--- config.mk ---
export PLATFORM = asap7
export DESIGN_NAME = reg_file_pair
export DESIGN_NICKNAME = d
export VERILOG_FILES = /design/src/rtl/reg_file_pair.sv
export SDC_FILE = /design/constraint.sdc
export NUM_CORES = 1
export LEC_CHECK = 0
export BUFFER_PORTS_ARGS = -buffer_cell BUFx2_ASAP7_75t_R
export CAP_MARGIN = 25
export CORE_MARGIN = 1.5
export CORE_UTILIZATION = 50
export CORNER = BC
export CTS_CLUSTER_DIAMETER = 50
export CTS_CLUSTER_SIZE = 12
export DETAILED_ROUTE_END_ITERATION = 8
export PLACE_DENSITY = 0.76
export SYNTH_ARGS = -nofsm -noshare
export SYNTH_HDL_FRONTEND = slang
export SYNTH_SLANG_ARGS = --single-unit
--- constraint.sdc ---
# times in ps, capacitances in fF
create_clock -name clk -period 450 [get_ports clk]
set_input_delay 22.5 -clock clk [delete_from_list [all_inputs] [get_ports clk]]
set_output_delay 22.5 -clock clk [all_outputs]
set_load 2 [all_outputs]
--- src/rtl/reg_file_pair.sv ---
// -----------------------------------------------------------------------------
// reg_file_pair
//   General-purpose register file for the tinySoC core. It has one synchronous
//   write port and two combinational read ports. Its register-pair port can
//   increment, decrement or add a signed offset to a 2*DATA_W-bit pair in a
//   single cycle. Two registered flags report the status of the last pair op.
//
// Parameters
//   DATA_W    register width in bits
//   ADDR_W    register address width; 2**ADDR_W registers, half as many pairs
//
// Ports
//   clk        system clock, rising edge
//   rst        synchronous active-high reset
//   wr_en      write strobe
//   wr_sel     write register index
//   wr_data    write data
//   rd_a_sel   read port A index
//   rd_a       combinational read data, port A
//   rd_b_sel   read port B index
//   rd_b       combinational read data, port B
//   pair_sel   pair index p (low half = reg 2p, high half = reg 2p+1)
//   pair_op    00 none, 01 inc, 10 dec, 11 add sign-extended pair_off
//   pair_off   signed offset used by the add operation
//   pair_out   combinational {reg 2p+1, reg 2p}
//   pair_wrap  registered; the last pair op wrapped modulo 2**(2*DATA_W)
//   pair_zero  registered; the last pair op produced zero
// -----------------------------------------------------------------------------
module reg_file_pair #(
  parameter int DATA_W = 8,
  parameter int ADDR_W = 4
) (
  input  logic                  clk,
  input  logic                  rst,
  input  logic                  wr_en,
  input  logic [ADDR_W-1:0]     wr_sel,
  input  logic [DATA_W-1:0]     wr_data,
  input  logic [ADDR_W-1:0]     rd_a_sel,
  output logic [DATA_W-1:0]     rd_a,
  input  logic [ADDR_W-1:0]     rd_b_sel,
  output logic [DATA_W-1:0]     rd_b,
  input  logic [ADDR_W-2:0]     pair_sel,
  input  logic [1:0]            pair_op,
  input  logic [DATA_W-1:0]     pair_off,
  output logic [2*DATA_W-1:0]   pair_out,
  output logic                  pair_wrap,
  output logic                  pair_zero
);

  localparam int NREG = 2 ** ADDR_W;
  localparam int PW   = 2 * DATA_W;

  typedef enum logic [1:0] {
    OP_NONE = 2'b00,
    OP_INC  = 2'b01,
    OP_DEC  = 2'b10,
    OP_ADD  = 2'b11
  } pair_op_e;

  logic [DATA_W-1:0] rfile_q [NREG];
  logic [DATA_W-1:0] rfile_d [NREG];
  logic              wrap_q, wrap_d;
  logic              zero_q, zero_d;

  pair_op_e          op;
  logic [ADDR_W-1:0] lo_idx, hi_idx;
  logic [PW-1:0]     pair_val;
  logic [PW-1:0]     addend;
  logic              addend_neg;
  logic [PW:0]       sum;

  assign op     = pair_op_e'(pair_op);
  assign lo_idx = {pair_sel, 1'b0};
  assign hi_idx = {pair_sel, 1'b1};

  // Reads are straight from the array, so they always show pre-edge contents.
  assign rd_a     = rfile_q[rd_a_sel];
  assign rd_b     = rfile_q[rd_b_sel];
  assign pair_val = {rfile_q[hi_idx], rfile_q[lo_idx]};
  assign pair_out = pair_val;

  // Every op is P plus an addend. Decrement adds all-ones, and add uses the
  // sign-extended offset. Adding a negative addend in two's complement carries
  // out exactly when no wrap occurred, so wrap is the carry flipped for
  // negative addends. This covers inc (P = max), dec (P = 0), positive and
  // negative offsets, and offset 0 (never wraps).
  always_comb begin
    // NOTE: every always_comb output gets a default first so no path infers a latch.
    addend     = '0;
    addend_neg = 1'b0;
    unique case (op)
      OP_INC: addend = PW'(1);
      OP_DEC: begin
        addend     = '1;
        addend_neg = 1'b1;
      end
      OP_ADD: begin
        addend     = {{DATA_W{pair_off[DATA_W-1]}}, pair_off};
        addend_neg = pair_off[DATA_W-1];
      end
      default: ;
    endcase
  end

  assign sum = {1'b0, pair_val} + {1'b0, addend};

  always_comb begin
    rfile_d = rfile_q;
    wrap_d  = wrap_q;
    zero_d  = zero_q;
    if (op != OP_NONE) begin
      rfile_d[lo_idx] = sum[DATA_W-1:0];
      rfile_d[hi_idx] = sum[PW-1:DATA_W];
      // Flags come from the full result, even if the write port replaces a half.
      wrap_d          = sum[PW] ^ addend_neg;
      zero_d          = (sum[PW-1:0] == '0);
    end
    // NOTE: blocking order matters here; this later assignment lets the write port win a conflict.
    if (wr_en) begin
      rfile_d[wr_sel] = wr_data;
    end
  end

  always_ff @(posedge clk) begin
    if (rst) begin
      // NOTE: the register array is reset explicitly; the core relies on every register reading 0 after reset.
      for (int i = 0; i < NREG; i++) begin
        rfile_q[i] <= '0;
      end
      wrap_q <= 1'b0;
      zero_q <= 1'b0;
    end else begin
      rfile_q <= rfile_d;
      wrap_q  <= wrap_d;
      zero_q  <= zero_d;
    end
  end

  assign pair_wrap = wrap_q;
  assign pair_zero = zero_q;

endmodule

--- asap7_excerpts/config.mk ---
# Some lines of asap7/config.mk
# The design's config.mk overrides what is set with ?=.
export DONT_USE_CELLS          = *x1p*_ASAP7* *xp*_ASAP7*
export DONT_USE_CELLS          += SDF* ICG*
export MIN_ROUTING_LAYER       ?= M2
export MIN_CLK_ROUTING_LAYER   ?= M4
export MAX_ROUTING_LAYER       ?= M7
--- asap7_excerpts/tech.lef ---
# Some lines of asap7/lef/asap7_tech_1x_201209.lef
LAYER M2
  TYPE ROUTING ;
  DIRECTION HORIZONTAL ;
  WIDTH 0.018 ;
  PITCH 0.045 0.036 ;
END M2
LAYER M3
  TYPE ROUTING ;
  DIRECTION VERTICAL ;
  PITCH 0.036 ;
  WIDTH 0.018 ;
END M3
LAYER M4
  TYPE ROUTING ;
  DIRECTION HORIZONTAL ;
  PITCH 0.048 ;
  WIDTH 0.024 ;
END M4
LAYER M5
  TYPE ROUTING ;
  DIRECTION VERTICAL ;
  PITCH 0.048 ;
  WIDTH 0.024 ;
END M5
LAYER M6
  TYPE ROUTING ;
  DIRECTION HORIZONTAL ;
  PITCH 0.064 ;
  WIDTH 0.032 ;
END M6
LAYER M7
  TYPE ROUTING ;
  DIRECTION VERTICAL ;
  PITCH 0.064 ;
  WIDTH 0.032 ;
  TYPE ROUTING ;
  DIRECTION VERTICAL ;
END M7
# Some lines of asap7/lef/asap7sc7p5t_28_R_1x_220121a.lef
SITE asap7sc7p5t
  CLASS CORE ;
  SIZE 0.054 BY 0.270 ;
END asap7sc7p5t
--- asap7_excerpts/setRC.tcl ---
# Some lines of asap7/setRC.tcl
# kohm/um and fF/um, for estimates until the routed wires are extracted.
set_layer_rc -layer M2 -resistance 4.62311E-02 -capacitance 1.84542E-01
set_layer_rc -layer M3 -resistance 3.63251E-02 -capacitance 1.53955E-01
set_layer_rc -layer M4 -resistance 2.03083E-02 -capacitance 1.89434E-01
set_layer_rc -layer M5 -resistance 1.93005E-02 -capacitance 1.71593E-01
set_layer_rc -layer M6 -resistance 1.18619E-02 -capacitance 1.76146E-01
set_layer_rc -layer M7 -resistance 1.25311E-02 -capacitance 1.47030E-01
set_wire_rc -signal -resistance 3.23151E-02 -capacitance 1.73323E-01
set_wire_rc -clock -resistance 5.13971E-02 -capacitance 1.44549E-01
--- asap7_excerpts/cells.lib ---
/* Parts of the Liberty data used for synthesis and timing (excerpt, values as in the source). It
   holds, for a selection of cell families, the type with the most instances after synthesis of the
   first run. Some cells of the worst setup path after synthesis of the first run are included. Some
   of that path's arcs have their delay table, in full. Of an arc's conditions, only those that set
   its delay on the path are kept. Further tables are examples, with their first few index points
   only. All files have the units and conditions of the first. Everything else is left out. */
/* asap7/lib/NLDM/asap7sc7p5t_INVBUF_RVT_FF_nldm_220122.lib.gz */
library (asap7sc7p5t_INVBUF_RVT_FF_nldm_211120) {
  delay_model : table_lookup;
  capacitive_load_unit (1,ff);
  leakage_power_unit : "1pW";
  time_unit : "1ps";
  voltage_unit : "1V";
  input_threshold_pct_fall : 50;
  input_threshold_pct_rise : 50;
  nom_temperature : 0;
  nom_voltage : 0.77;
  output_threshold_pct_fall : 50;
  output_threshold_pct_rise : 50;
  slew_lower_threshold_pct_fall : 10;
  slew_lower_threshold_pct_rise : 10;
  slew_upper_threshold_pct_fall : 90;
  slew_upper_threshold_pct_rise : 90;
  operating_conditions (PVT_0P77V_0C) {
    process : 1;
    temperature : 0;
    voltage : 0.77;
  }
  lu_table_template (delay_template_7x7_x1) {
    variable_1 : input_net_transition;
    variable_2 : total_output_net_capacitance;
  }
  cell (BUFx2_ASAP7_75t_R) {
    area : 0.0729;
    leakage_power () {
      value : 86.9786;
    }
    pin (Y) {
      direction : output;
      function : "A";
    }
    pin (A) {
      direction : input;
      capacitance : 0.577042;
      rise_capacitance : 0.577042;
      fall_capacitance : 0.576706;
    }
  }
  cell (INVx1_ASAP7_75t_R) {
    area : 0.04374;
    pin (Y) {
      direction : output;
      function : "!A";
      timing () {
        related_pin : "A";
        timing_sense : negative_unate;
        timing_type : combinational;
        cell_fall (delay_template_7x7_x1) {
          index_1 ("5, 10, 20, 40, 80, 160, 320");
          index_2 ("0.72, 1.44, 2.88, 5.76, 11.52, 23.04, 46.08");
          values ( \
            "4.69356, 6.37879, 9.72935, 16.3992, 29.7051, 56.2699, 109.458", \
            "5.91043, 7.93671, 11.3697, 17.9746, 31.2557, 57.8164, 110.967", \
            "7.4414, 10.1602, 14.3589, 21.2492, 34.4354, 61.0358, 114.182", \
            "9.35102, 13.0167, 18.6943, 27.2499, 40.9069, 67.4718, 120.526", \
            "11.6061, 16.525, 24.021, 35.6269, 53.035, 80.1167, 133.667", \
            "14.0438, 20.6049, 30.6629, 45.8437, 69.4384, 104.651, 159.314", \
            "15.9662, 24.7547, 38.2493, 58.9832, 90.5531, 137.12, 207.424" \
          );
        }
      }
    }
    pin (A) {
      direction : input;
      capacitance : 0.683716;
      rise_capacitance : 0.683678;
      fall_capacitance : 0.683716;
    }
  }
}
/* asap7/lib/NLDM/asap7sc7p5t_OA_RVT_FF_nldm_211120.lib.gz */
library (asap7sc7p5t_OA_RVT_FF_nldm_211120) {
  lu_table_template (delay_template_7x7_x1) {
    variable_1 : input_net_transition;
    variable_2 : total_output_net_capacitance;
  }
  cell (OA211x2_ASAP7_75t_R) {
    area : 0.11664;
    leakage_power () {
      value : 109.87;
    }
    pin (Y) {
      direction : output;
      function : "(A1 * B * C) + (A2 * B * C)";
      timing () {
        related_pin : "B";
        timing_sense : positive_unate;
        timing_type : combinational;
        when : "(A1 * A2 * C)";
        cell_fall (delay_template_7x7_x1) {
          index_1 ("5, 10, 20, 40, 80, 160, 320");
          index_2 ("1.44, 2.88, 5.76, 11.52, 23.04, 46.08, 92.16");
          values ( \
            "25.5709, 28.4498, 33.0229, 40.6906, 54.6497, 81.6411, 135.344", \
            "27.1545, 30.0301, 34.6137, 42.2793, 56.2518, 83.2508, 136.919", \
            "30.2822, 33.1619, 37.7473, 45.4664, 59.4371, 86.4662, 140.152", \
            "37.2423, 40.0897, 44.6696, 52.339, 66.1468, 93.1346, 146.809", \
            "48.6831, 51.7503, 56.5542, 64.3494, 78.3568, 105.297, 158.872", \
            "65.2794, 68.6959, 73.9071, 82.1731, 96.3258, 123.216, 176.919", \
            "90.0987, 93.9446, 99.7867, 108.586, 123.282, 150.49, 204.032" \
          );
        }
      }
    }
    pin (A1) {
      direction : input;
      capacitance : 0.541166;
      rise_capacitance : 0.536639;
      fall_capacitance : 0.541166;
    }
    pin (A2) {
      direction : input;
      capacitance : 0.570419;
      rise_capacitance : 0.570067;
      fall_capacitance : 0.570419;
    }
    pin (B) {
      direction : input;
      capacitance : 0.437017;
      rise_capacitance : 0.437017;
      fall_capacitance : 0.430291;
    }
    pin (C) {
      direction : input;
      capacitance : 0.447261;
      rise_capacitance : 0.447261;
      fall_capacitance : 0.439142;
    }
  }
}
/* asap7/lib/NLDM/asap7sc7p5t_SIMPLE_RVT_FF_nldm_211120.lib.gz */
library (asap7sc7p5t_SIMPLE_RVT_FF_nldm_250407) {
  lu_table_template (delay_template_7x7) {
    variable_1 : input_net_transition;
    variable_2 : total_output_net_capacitance;
  }
  cell (NAND2x1_ASAP7_75t_R) {
    area : 0.08748;
    cell_leakage_power : 73.0228;
    leakage_power () {
      value : 73.0228;
    }
    pin (Y) {
      direction : output;
      function : "(!A) + (!B)";
    }
    pin (A) {
      direction : input;
      capacitance : 1.07898;
      rise_capacitance : 1.07898;
      fall_capacitance : 1.04531;
    }
    pin (B) {
      direction : input;
      capacitance : 1.08055;
      rise_capacitance : 1.07894;
      fall_capacitance : 1.08055;
    }
  }
  cell (XNOR2x2_ASAP7_75t_R) {
    area : 0.16038;
    pin (Y) {
      direction : output;
      function : "(A * B) + (!A * !B)";
      timing () {
        related_pin : "B";
        timing_sense : negative_unate;
        timing_type : combinational;
        when : "!A";
        cell_fall (delay_template_7x7) {
          index_1 ("5, 10, 20, 40, 80, 160, 320");
          index_2 ("1.44, 2.88, 5.76, 11.52, 23.04, 46.08, 92.16");
          values ( \
            "24.56, 27.1547, 31.4057, 38.8004, 52.5193, 79.3931, 132.907", \
            "25.7601, 28.3497, 32.6001, 39.9901, 53.7281, 80.5736, 134.113", \
            "27.6704, 30.2613, 34.5213, 41.9206, 55.6373, 82.525, 136.033", \
            "30.3133, 32.8804, 37.1038, 44.4967, 58.2212, 85.0833, 138.608", \
            "34.0129, 36.5606, 40.8017, 48.1692, 61.8567, 88.7215, 142.259", \
            "38.8308, 41.4018, 45.6585, 53.0398, 66.7461, 93.5975, 147.034", \
            "44.7823, 47.3656, 51.6344, 59.0338, 72.7726, 99.6366, 153.142" \
          );
        }
      }
    }
    pin (A) {
      direction : input;
      capacitance : 1.08224;
      rise_capacitance : 1.07583;
      fall_capacitance : 1.08224;
    }
    pin (B) {
      direction : input;
      capacitance : 1.01434;
      rise_capacitance : 1.01434;
      fall_capacitance : 0.918217;
    }
  }
}
/* asap7/lib/NLDM/asap7sc7p5t_SEQ_RVT_FF_nldm_220123.lib */
library (asap7sc7p5t_SEQ_RVT_FF_nldm_220123) {
  power_lut_template (passive_power_template_7x1) {
    variable_1 : input_transition_time;
  }
  cell (DFFHQNx1_ASAP7_75t_R) {
    area : 0.2916;
    leakage_power () {
      value : 150.698;
    }
    pin (QN) {
      direction : output;
      function : "IQN";
    }
    pin (CLK) {
      direction : input;
      capacitance : 0.52201;
      rise_capacitance : 0.517449;
      fall_capacitance : 0.52201;
      internal_power () {
        when : "(!D * !QN)";
        fall_power (passive_power_template_7x1) {
          index_1 ("5, 10, 20");
          values ( \
            "0.729938, 0.724046, 0.718802" \
          );
        }
      }
    }
    pin (D) {
      direction : input;
      capacitance : 0.62135;
      rise_capacitance : 0.62135;
      fall_capacitance : 0.619256;
    }
    ff (IQN,IQNN) {
      clocked_on : "CLK";
      next_state : "!D";
    }
  }
}
The excerpt's cells in the synthesized netlist of the first run
instances and area
  cell type                      number  total area (sq um)
  OA211x2                        270     31.493
  NAND2x1                        193     16.884
  BUFx2                          133     9.696
  DFFHQNx1                       130     37.908
  INVx1                          130     5.686
  XNOR2x2                        21      3.368
  types not in the excerpt (43)  722     75.991
  total                          1599    181.025

Worst setup path after synthesis of the first run, arc by arc
No wires, ideal clock.

launch
  path kind = input to register
  arrival at the input port = 22.5 ps

arc by arc
  cell type  pins    edge in and out  input transition (ps)  output load (fF)  arc delay (ps)  arrival at the output (ps)
  BUFx6f     A->Y    fall->fall       0.0                    9.92              13.6            36.1
  AND2x2     A->Y    fall->fall       11.8                   1.55              17.3            53.3
  BUFx3      A->Y    fall->fall       7.6                    6.75              18.2            71.5
  OA211x2    B->Y    fall->fall       14.3                   1.24              28.1            99.6
  AOI21x1    B->Y    fall->rise       10.8                   1.38              11.0            110.6
  OAI21x1    B->Y    rise->fall       14.3                   4.70              17.3            127.9
  FAx1       A->CON  fall->rise       26.0                   0.68              18.8            146.7
  INVx1      A->Y    rise->fall       26.7                   1.73              12.1            158.8
  XNOR2x2    A->Y    fall->rise       14.8                   1.01              22.2            181.0
  XNOR2x2    B->Y    rise->fall       7.8                    9.14              36.4            217.4
  NOR2x1     A->Y    fall->rise       27.1                   0.63              10.1            227.5
  AND4x1     D->Y    rise->rise       11.4                   0.63              21.9            249.4
  AND4x1     D->Y    rise->rise       10.3                   0.56              21.5            271.0
  AND5x1     E->Y    rise->rise       9.5                    0.52              29.4            300.3
  AND5x1     D->Y    rise->rise       11.2                   1.15              31.1            331.4
  AO31x2     A3->Y   rise->rise       15.3                   0.62              15.8            347.2

at the end point
  arrival = 347.2 ps
  required time = 434.9 ps
  path slack = 87.6 ps

==> results.py, run 1 <==
metrics = {
    "place": {
        "portBuffers": 69,
        "finalWeightedCongestion": 0.687,
        "placedInstanceArea_sq_um": 181,
        "place_hpwl_mm": 4.25,
    },
    "synth": {
        "netlist-cell-type-count": 49,
        "post_synthesis_compound_gate_area_fraction_pct": 41.3,
        "ys_seq_area_share_pct": 20.9,
        "post_synth_fa_ha_maj_area_fraction_pct": 0.403,
        "synth_xor_xnor_area_share_pct": 2.30,
        "syn-num-nets": 1636,
        "synth-warning-count": 1,
        "yosys_register_bits": 130,
        "post_synth.cell_area_avg_sq_um": 0.113,
        "postSynthCellCount": 1599,
        "synth-main-ff-cell": "DFFHQNx1",
        "synthesis.area_sq_um": 181,
        "async_flop_share_pct": 0,
        "combinational_family_with_the_most_area_after_synthesis": "compound AO/OA/AOI/OAI gates",
        "synthSimpleGateAreaFrac_pct": 25.0,
    },
    "global_routing": {
        "maximum_number_of_pins_on_one_net_before_global_route_repair": 79,
        "grt.total_usage_pct": 13.8,
        "first_pass_grt_wire_length_mm": 8.22,
        "grt-ovfl-total": 0,
        "first_global_vias": 13750,
    },
    "clock_network": {
        "clk_pin_slew_ps": 15,
        "worstSkewPairLatency_ps": 65,
        "post_cts_resize_count": 0,
        "cts_sinks": 130,
        "clk_path_buf_depth": 2,
        "clockRootBuffer": "BUFx4",
        "clock_tree.htree_level_count": 4,
        "clock_tree_from_tritoncts": "done",
        "cts_made_buffers": 17,
        "cts_setup_buffers": 0,
        "number_of_hold_buffers_added_after_cts": 15,
    },
    "critical_path": {
        "crit_type": "register to register",
        "timing.critical_path.slowest_stage_cell": "DFFHQNx1",
        "cp_num_cells": 14,
        "worstReg2RegStart": "rfile_q[8]",
        "critical_path.n_buffers_inverters": 1,
        "critPathCaptureType": "register",
        "reg_to_reg_critical_path_endpoint": "pair_zero",
        "worstPathArrival_ps": 436,
        "timing.critical_path.from": "rfile_q[8]",
        "critical_path_required_ps": 504,
        "critical_path_sink": "pair_zero",
        "ff2ff_path_depth": 14,
        "timing.critical_path.slowest_cell_delay_ps": 55,
        "timing.critical_path.from_type": "register",
        "critPathMaxFanout": 9,
        "setup.reg_to_reg.worst_slack_ps": 68,
        "critPathTopFamily": "simple AND/OR/NAND/NOR gates",
        "crit_path_cell_trace": "NAND2x1 > OA211x2 > AO21x1 > OA21x2 > FAx1 > INVx1 > XNOR2x2 > XNOR2x2 > NOR2x1 > AND4x1 > AND4x1 > AND5x1 > AND5x1 > AO31x2",
    },
    "timing": {
        "number_of_hold_slack_violations_in_the_final_timing_report": 0,
        "setup-violations-final": 0,
        "final_critical_path_time_including_i_o_delays_and_setup_ps": 382,
        "setup-tns-final_ps": 0,
        "tightest_slew_ps": 202,
        "final_worst_clock_skew_ps": 4.91,
        "fmaxAchievable_ghz": 2.62,
        "finalMaxSlewViolations": 0,
        "rsz0062_at_grt": "false",
        "post-route-period-util_pct": 84.8,
        "max_slew_margin_pct": 36.9,
    },
    "cells_and_area": {
        "multi_input_comb_area_sq_um": 125,
        "area_of_all_sequential_standard_cells_sq_um": 37.9,
        "fillers": 1838,
        "leading_cell_type_in_the_layout_fill_and_taps_excluded": "OA211x2",
        "finalInstanceArea_sq_um": 188,
        "area_delta_synth_final_pct": 3.83,
        "diodes": 0,
        "commonest_non_fill_non_tap_cells_in_the_layout": "OA211x2 (270), NAND2x1 (193), DFFHQNx1 (130), INVx1 (129), AO21x1 (127)",
        "drive_above_1_share_pct": 40.9,
        "final_nets": 1615,
    },
    "min_path": {
        "min_path_cells": 3,
        "min_path_type": "primary input to register",
    },
    "floorplan": {
        "floorplan.initialDensity_pct": 50.4,
        "die-width_microns": 22.0,
        "boundaryPins": 70,
        "die_h_microns": 22.0,
        "core_region_area_sq_um": 359,
        "rows": 70,
        "die_area_sq_um": 485,
    },
    "drt": {
        "route.detailed.wl_per_inst_microns": 3.34,
        "firstDrtPassIters": 5,
        "drt_drc_violations_left": 0,
        "vias_per_inst": 9.60,
        "totalWireLength_mm": 5.78,
        "detailroute.via_count": 16604,
        "drtIter0Drc": 608,
        "ant_nets": 0,
    },
    "job": {
        "count_of_max_cap_constraint_violations": 0,
    },
    "power": {
        "cellPowerDensity_nw_per_um2": 8770,
        "vdd.ir_drop.worst_v": 0.00374,
        "p_leak_nw": 129,
    },
    "run_status": {
        "status": "finished, final reports clean",
    },
}
==> metal layers <==
layer | up-vias | routed length (microns) | share of wire [%] | track usage (%)
M4 | 239 | 1080 | 19 | 6.02
M7 | - | 5 | 0.086 | 0.116
M1 | 5754 | - | - | -
M6 | 2 | 9 | 0.16 | 0.0256
M5 | 12 | 259 | 4.5 | 3.98
M2 | 8620 | 1740 | 30 | 30.1
M3 | 1977 | 2680 | 46 | 27.1
==> cells by family (layout without fill, tap and decap cells) <==
group / Yosys count / count (layout)
AO/OA/AOI/OAI: 649 / 649
buffers and inverters: 286 / 277
flip-flops: 130 / 130
AND/OR/NAND/NOR: 503 / 503
adder cells (fa/ha/maj): 5 / 5
XOR/XNOR: 26 / 26
==> worst register-to-register path, stage by stage (launching register included) <==
cell and delay, ps:
DFFHQNx1 55, NAND2x1 10, OA211x2 29, AO21x1 21, OA21x2 24, FAx1 18, INVx1 13, XNOR2x2 23
XNOR2x2 39, NOR2x1 16, AND4x1 22, AND4x1 23, AND5x1 30, AND5x1 32, AO31x2 16
==> per-stage QoR <==
stage	cells	hold slack, ps	power (W)	util (%)	setup WS [ps]
final	1730	7.90	0.00165	52.3	68.2
after floorplan	1599	17.8	0.000991	-	87.6
after global routing	1730	6.25	0.00167	52.3	61.1
after detailed placement	1684	41.3	0.00108	50.3	40.1
after global placement	1684	40.9	0.00107	50.3	43.6
after CTS	1730	7.81	0.00163	52.3	76.0
==> power by group <==
group,internal [W],total (W),switching [W],leakage [nW]
clock network,0.000363,0.000566,0.000203,5.89
registers,0.000481,0.000519,0.0000374,21.3
logic,0.000260,0.000564,0.000303,101
==> cell type report <==
class                      instances  share of cell area (%)
tap                              140                    2.17
multi-input combinational       1183                    66.4
inverter                         133                    3.13
clock buffer                      24                    2.97
timing repair buffer             113                    4.79
sequential                       130                    20.2
clock inverter                     7                   0.326
==> cells in the mapped netlist, types with 3 or more instances <==
master	number	area, sq um
AND3x1	49	4.29
OA22x2	5	0.729
INVx2	3	0.175
XOR2x2	5	0.802
INVx1	130	5.69
OAI22x1	7	1.02
AOI211x1	5	0.875
AOI22x1	5	0.729
DFFHQNx1	130	37.9
AO21x1	127	11.1
BUFx12f	4	1.05
OR4x1	9	0.919
NAND3x1	4	0.642
BUFx2	133	9.70
OR3x1	53	4.64
MAJx2	4	0.525
AO221x1	61	8.89
OAI21x1	35	4.08
NAND2x1	193	16.9
NOR2x1	90	7.87
BUFx6f	3	0.437
AO31x2	3	0.700
AND2x2	64	5.60
AO32x1	8	0.933
OA211x2	270	31.5
AND5x1	5	0.583
AND4x1	9	0.919
OR2x2	17	1.49
OA21x2	93	9.49
AOI21x1	15	1.75
XNOR2x2	21	3.37
OA31x2	5	1.09
BUFx3	11	0.962
AO211x2	3	0.700
==> flip-flops by register name, indices dropped and copies added, names as in the netlist <==
name and flops:
rfile_q 128, pair_zero 1, pair_wrap 1
==> how the worst min path moves through the flow <==
stage	slack [ps]	from	to
global placement	41	rst	rfile_q[77]
detailed placement	41	rst	rfile_q[77]
global route	6	wr_data[0]	rfile_q[88]
CTS	8	wr_sel[2]	rfile_q[69]
finish	8	wr_data[0]	rfile_q[88]
floorplan	18	rst	rfile_q[77]
(Power assumes the default switching activity.)
==> inputs of run 2 (changes only) <==
ABC_AREA = 1   (was unset)
PLACE_DENSITY = 0.79   (was 0.76)
clock period = 320 ps   (was 450 ps; I/O delays follow)
==> run 2 against run 1 <==
  * Synthesized area down 0.17%
  * Cell count up 7.6%
  * Hold slack worse by 3.1 ps
  * Die area down 0.15%
  * Power up 36%
  * Setup slack worse by 53 ps
  * Via count up 1.7%
  * Count of clock-buffer cells in the layout down 1
  * Critical path type unchanged
  * Largest cell class unchanged
  * Highest routed layer is now M6
==> results.py, run 2 <==
metrics = {
    "drt": {
        "firstDrtPassIters": 4,
        "drtIter0Drc": 580,
        "route.detailed.wl_per_inst_microns": 3.30,
        "totalWireLength_mm": 6.15,
        "ant_nets": 0,
        "drt_drc_violations_left": 0,
        "detailroute.via_count": 16892,
        "vias_per_inst": 9.07,
    },
    "cells_and_area": {
        "finalNonFillerCells": 1862,
        "commonest_non_fill_non_tap_cells_in_the_layout": "AO21x1 (304), NAND2x1 (185), NOR2x1 (137), INVx1 (135), DFFHQNx1 (130)",
        "area_delta_synth_final_pct": 9.82,
        "final_nets": 1748,
        "diodes": 0,
        "fillers": 1818,
        "largest_reg_flops": 128,
        "max_flop_register": "rfile_q",
        "drive_above_1_share_pct": 27.0,
        "leading_cell_type_in_the_layout_fill_and_taps_excluded": "AO21x1",
        "finalInstanceArea_sq_um": 198,
    },
    "global_routing": {
        "maximum_number_of_pins_on_one_net_before_global_route_repair": 84,
        "first_pass_grt_wire_length_mm": 8.71,
        "grt-ovfl-total": 0,
        "grt.total_usage_pct": 14.8,
        "first_global_vias": 14411,
    },
    "floorplan": {
        "rows": 69,
        "core_region_area_sq_um": 353,
        "die_h_microns": 22.0,
        "boundaryPins": 70,
        "floorplan.initialDensity_pct": 51.2,
        "die-width_microns": 22.0,
        "die_area_sq_um": 484,
    },
    "power": {
        "cellPowerDensity_nw_per_um2": 11300,
        "vdd.ir_drop.worst_v": 0.00428,
        "power.net_switching_w": 0.000806,
        "p_int_w": 0.00143,
        "share_comb_of_total_power_pct": 36.1,
        "part_of_the_power_in_the_clock_network_pct": 31.5,
        "seq_power_share_pct": 32.4,
        "p_leak_nw": 127,
        "power_switching_share_pct": 36.0,
    },
    "synth": {
        "netlist.area_leader.share_pct": 21.0,
        "synthesis.area_sq_um": 181,
        "post_synth.cell_area_avg_sq_um": 0.113,
        "yosys-top-cells-count": "AO21x1 (304), NAND2x1 (185), NOR2x1 (137), INVx1 (135), DFFHQNx1 (130)",
        "post-synth-top-area-cell": "DFFHQNx1",
        "cells_taking_the_most_area_after_synthesis": "DFFHQNx1 (21%), AO21x1 (15%), NAND2x1 (9.0%)",
        "yosys_register_bits": 130,
        "synth-main-ff-cell": "DFFHQNx1",
        "async_flop_share_pct": 0,
        "ys_seq_area_share_pct": 21.0,
        "synthMostInstantiatedCell": "AO21x1",
        "synth-warning-count": 1,
        "syn-num-nets": 1634,
        "netlist-cell-type-count": 39,
        "postSynthCellCount": 1597,
    },
    "timing": {
        "post-route-period-util_pct": 95.3,
        "fmaxAchievable_ghz": 3.28,
        "setup-tns-final_ps": 0,
        "final_critical_path_time_including_i_o_delays_and_setup_ps": 305,
        "setup-violations-final": 0,
        "rsz0062_at_grt": "false",
        "tightest_slew_ps": 197,
        "finalMaxSlewViolations": 0,
        "number_of_hold_slack_violations_in_the_final_timing_report": 0,
        "final_worst_clock_skew_ps": 3.73,
        "max_slew_margin_pct": 38.3,
    },
    "place": {
        "placedInstanceArea_sq_um": 192,
        "place.detailed.instances": 1817,
        "portBuffers": 69,
        "place_hpwl_mm": 4.37,
        "finalWeightedCongestion": 0.649,
    },
    "clock_network": {
        "post_cts_resize_count": 0,
        "cts_made_buffers": 17,
        "clock_tree.htree_level_count": 4,
        "cts_sinks": 130,
        "clockRootBuffer": "BUFx4",
        "clock_tree_from_tritoncts": "done",
        "worstSkewPairLatency_ps": 64,
        "clk_path_buf_depth": 2,
        "number_of_hold_buffers_added_after_cts": 13,
        "clk_pin_slew_ps": 12,
        "cts_setup_buffers": 0,
    },
    "critical_path": {
        "critPathCaptureType": "register",
        "timing.critical_path.from_type": "register",
        "worstReg2RegStart": "rfile_q[62]",
        "critPathMaxFanout": 7,
        "crit_type": "register to register",
        "critical_path_required_ps": 368,
        "timing.critical_path.from": "rfile_q[62]",
        "worstPathArrival_ps": 353,
    },
    "job": {
        "count_of_max_cap_constraint_violations": 0,
    },
    "min_path": {
        "min_path_type": "primary input to register",
        "hold_path_startpoint": "rst",
    },
    "run_status": {
        "status": "finished, final reports clean",
    },
}
[run 2: layer usage]
| metal | wire length, microns | GRT usage, % | share of wire (%) |
|---|---|---|---|
| M2 | 1750 | 31.7 | 28 |
| M3 | 2840 | 29.2 | 46 |
| M4 | 1310 | 7.29 | 21 |
| M5 | 220 | 3.75 | 3.6 |
| M6 | 26 | 0 | 0.42 |
| M7 | 0 | 0 | 0 |
[run 2: power groups by stage]
stage / Clock, W / Sequential (W) / Combinational, W
2_1_floorplan: 0 / 0.000729 / 0.000612
3_3_place_gp: 0 / 0.000741 / 0.000780
3_5_place_dp: 0 / 0.000741 / 0.000787
4_1_cts: 0.000697 / 0.000723 / 0.000793
5_1_grt: 0.000718 / 0.000726 / 0.000826
6_report: 0.000705 / 0.000726 / 0.000807
[run 2: critical path, cell delays in order, from the launching register on]
cell,delay [ps]
DFFHQNx1,52
NOR2x1,15
OA21x2,20
OAI21x1,19
NAND2x2,12
XOR2x2,30
NOR2x1,15
NAND2x1,15
NOR2x1,13
NAND2x1,10
NAND2x1,8
XOR2x2,34
BUFx3,20
NAND2x1,7
AOI221x1,12
[run 2: cell families (layout without fill, tap and decap cells)]
group | Yosys count | count (layout) | share of synthesized area [%]
AOI/OAI and AO/OA | 691 | 691 | 42.0
and+or+nand+nor | 479 | 479 | 24.7
buffers and inverters | 265 | 392 | 9.52
DFF | 130 | 130 | 21.0
xor gates and xnor gates | 30 | 30 | 2.67
adders and majority gates | 2 | 2 | 0.186
[run 2: cell type report]
| class | instances | area (sq um) | area share [%] |
|---|---|---|---|
| Clock inverter | 9 | 0.816 | 0.411 |
| Tap cell | 138 | 4.02 | 2.03 |
| Inverter | 146 | 6.65 | 3.35 |
| Multi-Input combinational cell | 1202 | 126 | 63.3 |
| Timing Repair Buffer | 214 | 18.9 | 9.54 |
| Clock buffer | 23 | 4.53 | 2.28 |
| Sequential cell | 130 | 37.9 | 19.1 |
[run 2: per-stage QoR]
step	hold slack (ps)	utilization, %	setup WS (ps)	total power (W)
final	4.77	56.2	14.9	0.00224
after global routing	4.49	56.2	6.99	0.00227
after CTS	4.04	56.2	21.9	0.00221
after detailed placement	47.4	54.4	-9.67	0.00153
after global placement	47.6	54.4	-3.47	0.00152
after floorplan	27.1	-	9.05	0.00134
[run 2: worst paths after layout]
check / end / slack, ps / cells after the start
worst max-delay path: rfile_q[85] / 15 / 14
worst min-delay path: rfile_q[22] / 5 / 4
worst max register to register: rfile_q[85] / 15 / 14
worst min register to register: pair_zero / 56 / 2
==> inputs of run 3 (changes only) <==
CTS_BUF_LIST = BUFx2_ASAP7_75t_R   (was unset)
==> run 3 against run 2 <==
  * Die area unchanged
  * Sequential power down 0.7%
  * Fmax down 0.12%
  * Highest routed layer unchanged
  * Critical endpoint is now rfile_q[21]
  * Register-to-register slack about the same
  * Cell count about the same
  * Clock power down 47%
  * Critical path depth up 3
  * Utilization down 0.84 points
  * Cell area down 1.5%
==> results.py, run 3 (same netlist as run 2, synthesis figures left out) <==
metrics = {
    "power": {
        "p_int_w": 0.00112,
        "share_comb_of_total_power_pct": 42.4,
        "part_of_the_power_in_the_clock_network_pct": 19.7,
        "p_leak_nw": 124,
        "cellPowerDensity_nw_per_um2": 9720,
        "vdd.ir_drop.worst_v": 0.00297,
        "finalPower_w": 0.00190,
        "power.net_switching_w": 0.000782,
        "seq_power_share_pct": 37.9,
        "power_switching_share_pct": 41.1,
    },
    "floorplan": {
        "die_h_microns": 22.0,
        "die_area_sq_um": 484,
        "core_region_area_sq_um": 353,
        "floorplan.initialDensity_pct": 51.2,
        "rows": 69,
        "die-width_microns": 22.0,
        "boundaryPins": 70,
    },
    "cells_and_area": {
        "area_delta_synth_final_pct": 8.18,
        "multi_input_comb_area_sq_um": 126,
        "fillers": 1848,
        "largest_reg_flops": 128,
        "area_of_all_sequential_standard_cells_sq_um": 37.9,
        "commonest_non_fill_non_tap_cells_in_the_layout": "AO21x1 (304), NAND2x1 (185), NOR2x1 (137), INVx1 (135), DFFHQNx1 (130)",
        "drive_above_1_share_pct": 26.9,
        "final_nets": 1747,
        "diodes": 0,
        "max_flop_register": "rfile_q",
        "leading_cell_type_in_the_layout_fill_and_taps_excluded": "AO21x1",
    },
    "clock_network": {
        "cts_setup_buffers": 0,
        "clock_tree_from_tritoncts": "done",
        "clk_path_buf_depth": 2,
        "clockRootBuffer": "BUFx2",
        "clk_pin_slew_ps": 31,
        "worstSkewPairLatency_ps": 64,
        "cts_made_buffers": 17,
        "cts_sinks": 130,
        "clock_tree.htree_level_count": 4,
    },
    "timing": {
        "tightest_slew_ps": 168,
        "hold-worst-slack_ps": 3.21,
        "fmaxAchievable_ghz": 3.27,
        "rsz0062_at_grt": "false",
        "setup-violations-final": 0,
        "post-route-period-util_pct": 95.5,
        "number_of_hold_slack_violations_in_the_final_timing_report": 0,
        "final_worst_clock_skew_ps": 5.65,
        "max_slew_margin_pct": 47.4,
        "final_critical_path_time_including_i_o_delays_and_setup_ps": 305,
        "finalMaxSlewViolations": 0,
        "setup-tns-final_ps": 0,
    },
    "drt": {
        "detailroute.via_count": 16741,
        "m3WireLength_mm": 2.80,
        "vias_per_inst": 9.00,
        "firstDrtPassIters": 4,
        "ant_nets": 0,
        "routed-wl-m4_mm": 1.33,
        "route.detailed.wl_per_inst_microns": 3.29,
        "drt_drc_violations_left": 0,
        "wl_m2_mm": 1.70,
        "totalWireLength_mm": 6.12,
        "drtIter0Drc": 604,
    },
    "critical_path": {
        "critPathCaptureType": "register",
        "worstPathArrival_ps": 355,
        "crit_path_cell_trace": "NOR2x1 > OAI21x1 > AOI21x1 > INVx1 > NAND2x1 > XOR2x2 > NOR2x1 > INVx1 > NOR2x1 > INVx1 > NOR2x1 > NAND2x1 > NAND2x1 > XOR2x2 > BUFx3 > NAND2x1 > AOI221x1",
        "critPathMaxFanout": 7,
        "timing.critical_path.slowest_cell_delay_ps": 53,
        "critical_path.n_buffers_inverters": 4,
        "timing.critical_path.from_type": "register",
        "setup.reg_to_reg.worst_slack_ps": 15,
        "critPathTopFamily": "simple AND/OR/NAND/NOR gates",
        "worstReg2RegStart": "rfile_q[115]",
        "reg_to_reg_critical_path_endpoint": "rfile_q[21]",
        "crit_type": "register to register",
        "critical_path_required_ps": 370,
        "timing.critical_path.slowest_stage_cell": "DFFHQNx1",
        "ff2ff_path_depth": 17,
    },
    "global_routing": {
        "first_global_vias": 14373,
        "first_pass_grt_wire_length_mm": 8.69,
        "grt-ovfl-total": 0,
        "grt.total_usage_pct": 14.7,
        "maximum_number_of_pins_on_one_net_before_global_route_repair": 84,
    },
    "job": {
        "count_of_max_cap_constraint_violations": 0,
    },
    "min_path": {
        "min_path_type": "primary input to register",
        "min_delay_worst_endpoint": "rfile_q[6]",
        "min_path_cells": 5,
        "hold_path_startpoint": "wr_data[6]",
    },
    "place": {
        "finalWeightedCongestion": 0.649,
        "portBuffers": 69,
        "place_hpwl_mm": 4.37,
    },
    "run_status": {
        "status": "finished, final reports clean",
    },
}
[run 3: cell types whose count changed in the layout (fill, tap and decap cells not counted), moves of 2 or more]
cell,previous run,this run
BUFx10,16,0
BUFx12,2,0
BUFx2,84,100
INVx2,5,8
[run 3: area by class of cell]
type	instances	share of cell area [%]
Clock buffer	19	0.708
Sequential cell	130	19.4
Multi-Input combinational cell	1202	64.2
Clock inverter	13	0.552
Tap cell	138	2.06
Timing Repair Buffer	213	9.64
Inverter	146	3.40
[run 3: how the worst max path moves through the flow]
stage	start	endpoint	slack, ps	depth (start not counted)
after floorplan	pair_sel[1]	rfile_q[34]	9	16
after global placement	pair_sel[2]	pair_wrap	-3	17
after detailed placement	pair_sel[2]	pair_wrap	-10	17
after CTS	rfile_q[91]	rfile_q[115]	21	15
after global routing	rfile_q[91]	rfile_q[115]	7	15
final	rfile_q[115]	rfile_q[21]	15	17
[run 3: routing by layer]
layer | vias to the layer above | part of all wire, % | GRT usage, %
M5 | 20 | 4.2 | 4.00
M1 | 5792 | - | -
M4 | 248 | 22 | 7.16
M3 | 2060 | 46 | 28.9
M6 | 0 | 0.39 | 0.243
M7 | - | 0 | 0
M2 | 8621 | 28 | 31.6
[run 3: power groups by stage]
stage | clock network, W | registers [W] | logic [W]
after floorplan | 0 | 0.000729 | 0.000612
after global placement | 0 | 0.000741 | 0.000780
after detailed placement | 0 | 0.000741 | 0.000787
after CTS | 0.000365 | 0.000717 | 0.000793
after global routing | 0.000384 | 0.000721 | 0.000826
final | 0.000375 | 0.000721 | 0.000806
[run 3: timing repair]
| action | CTS | global route |
|---|---|---|
| hold buffers | 12 | 0 |
| gates resized for setup | 0 | 0 |
| hold endpoints to repair | 17 | 0 |
[run 3: tightest hold or removal path, stage by stage]
cell and delay (ps):
BUFx2 11, BUFx2 13, BUFx2 14, OA21x2 16
OA21x2 11
[run 3: stage by stage]
step | setup WS (ps) | cells | area, sq um | utilization (%)
floorplan | 9.05 | 1597 | 181 | -
global placement | -3.47 | 1817 | 192 | 54.4
detailed placement | -9.67 | 1817 | 192 | 54.4
CTS | 21.2 | 1861 | 196 | 55.4
global route | 6.76 | 1861 | 196 | 55.4
finish | 14.5 | 1861 | 196 | 55.4
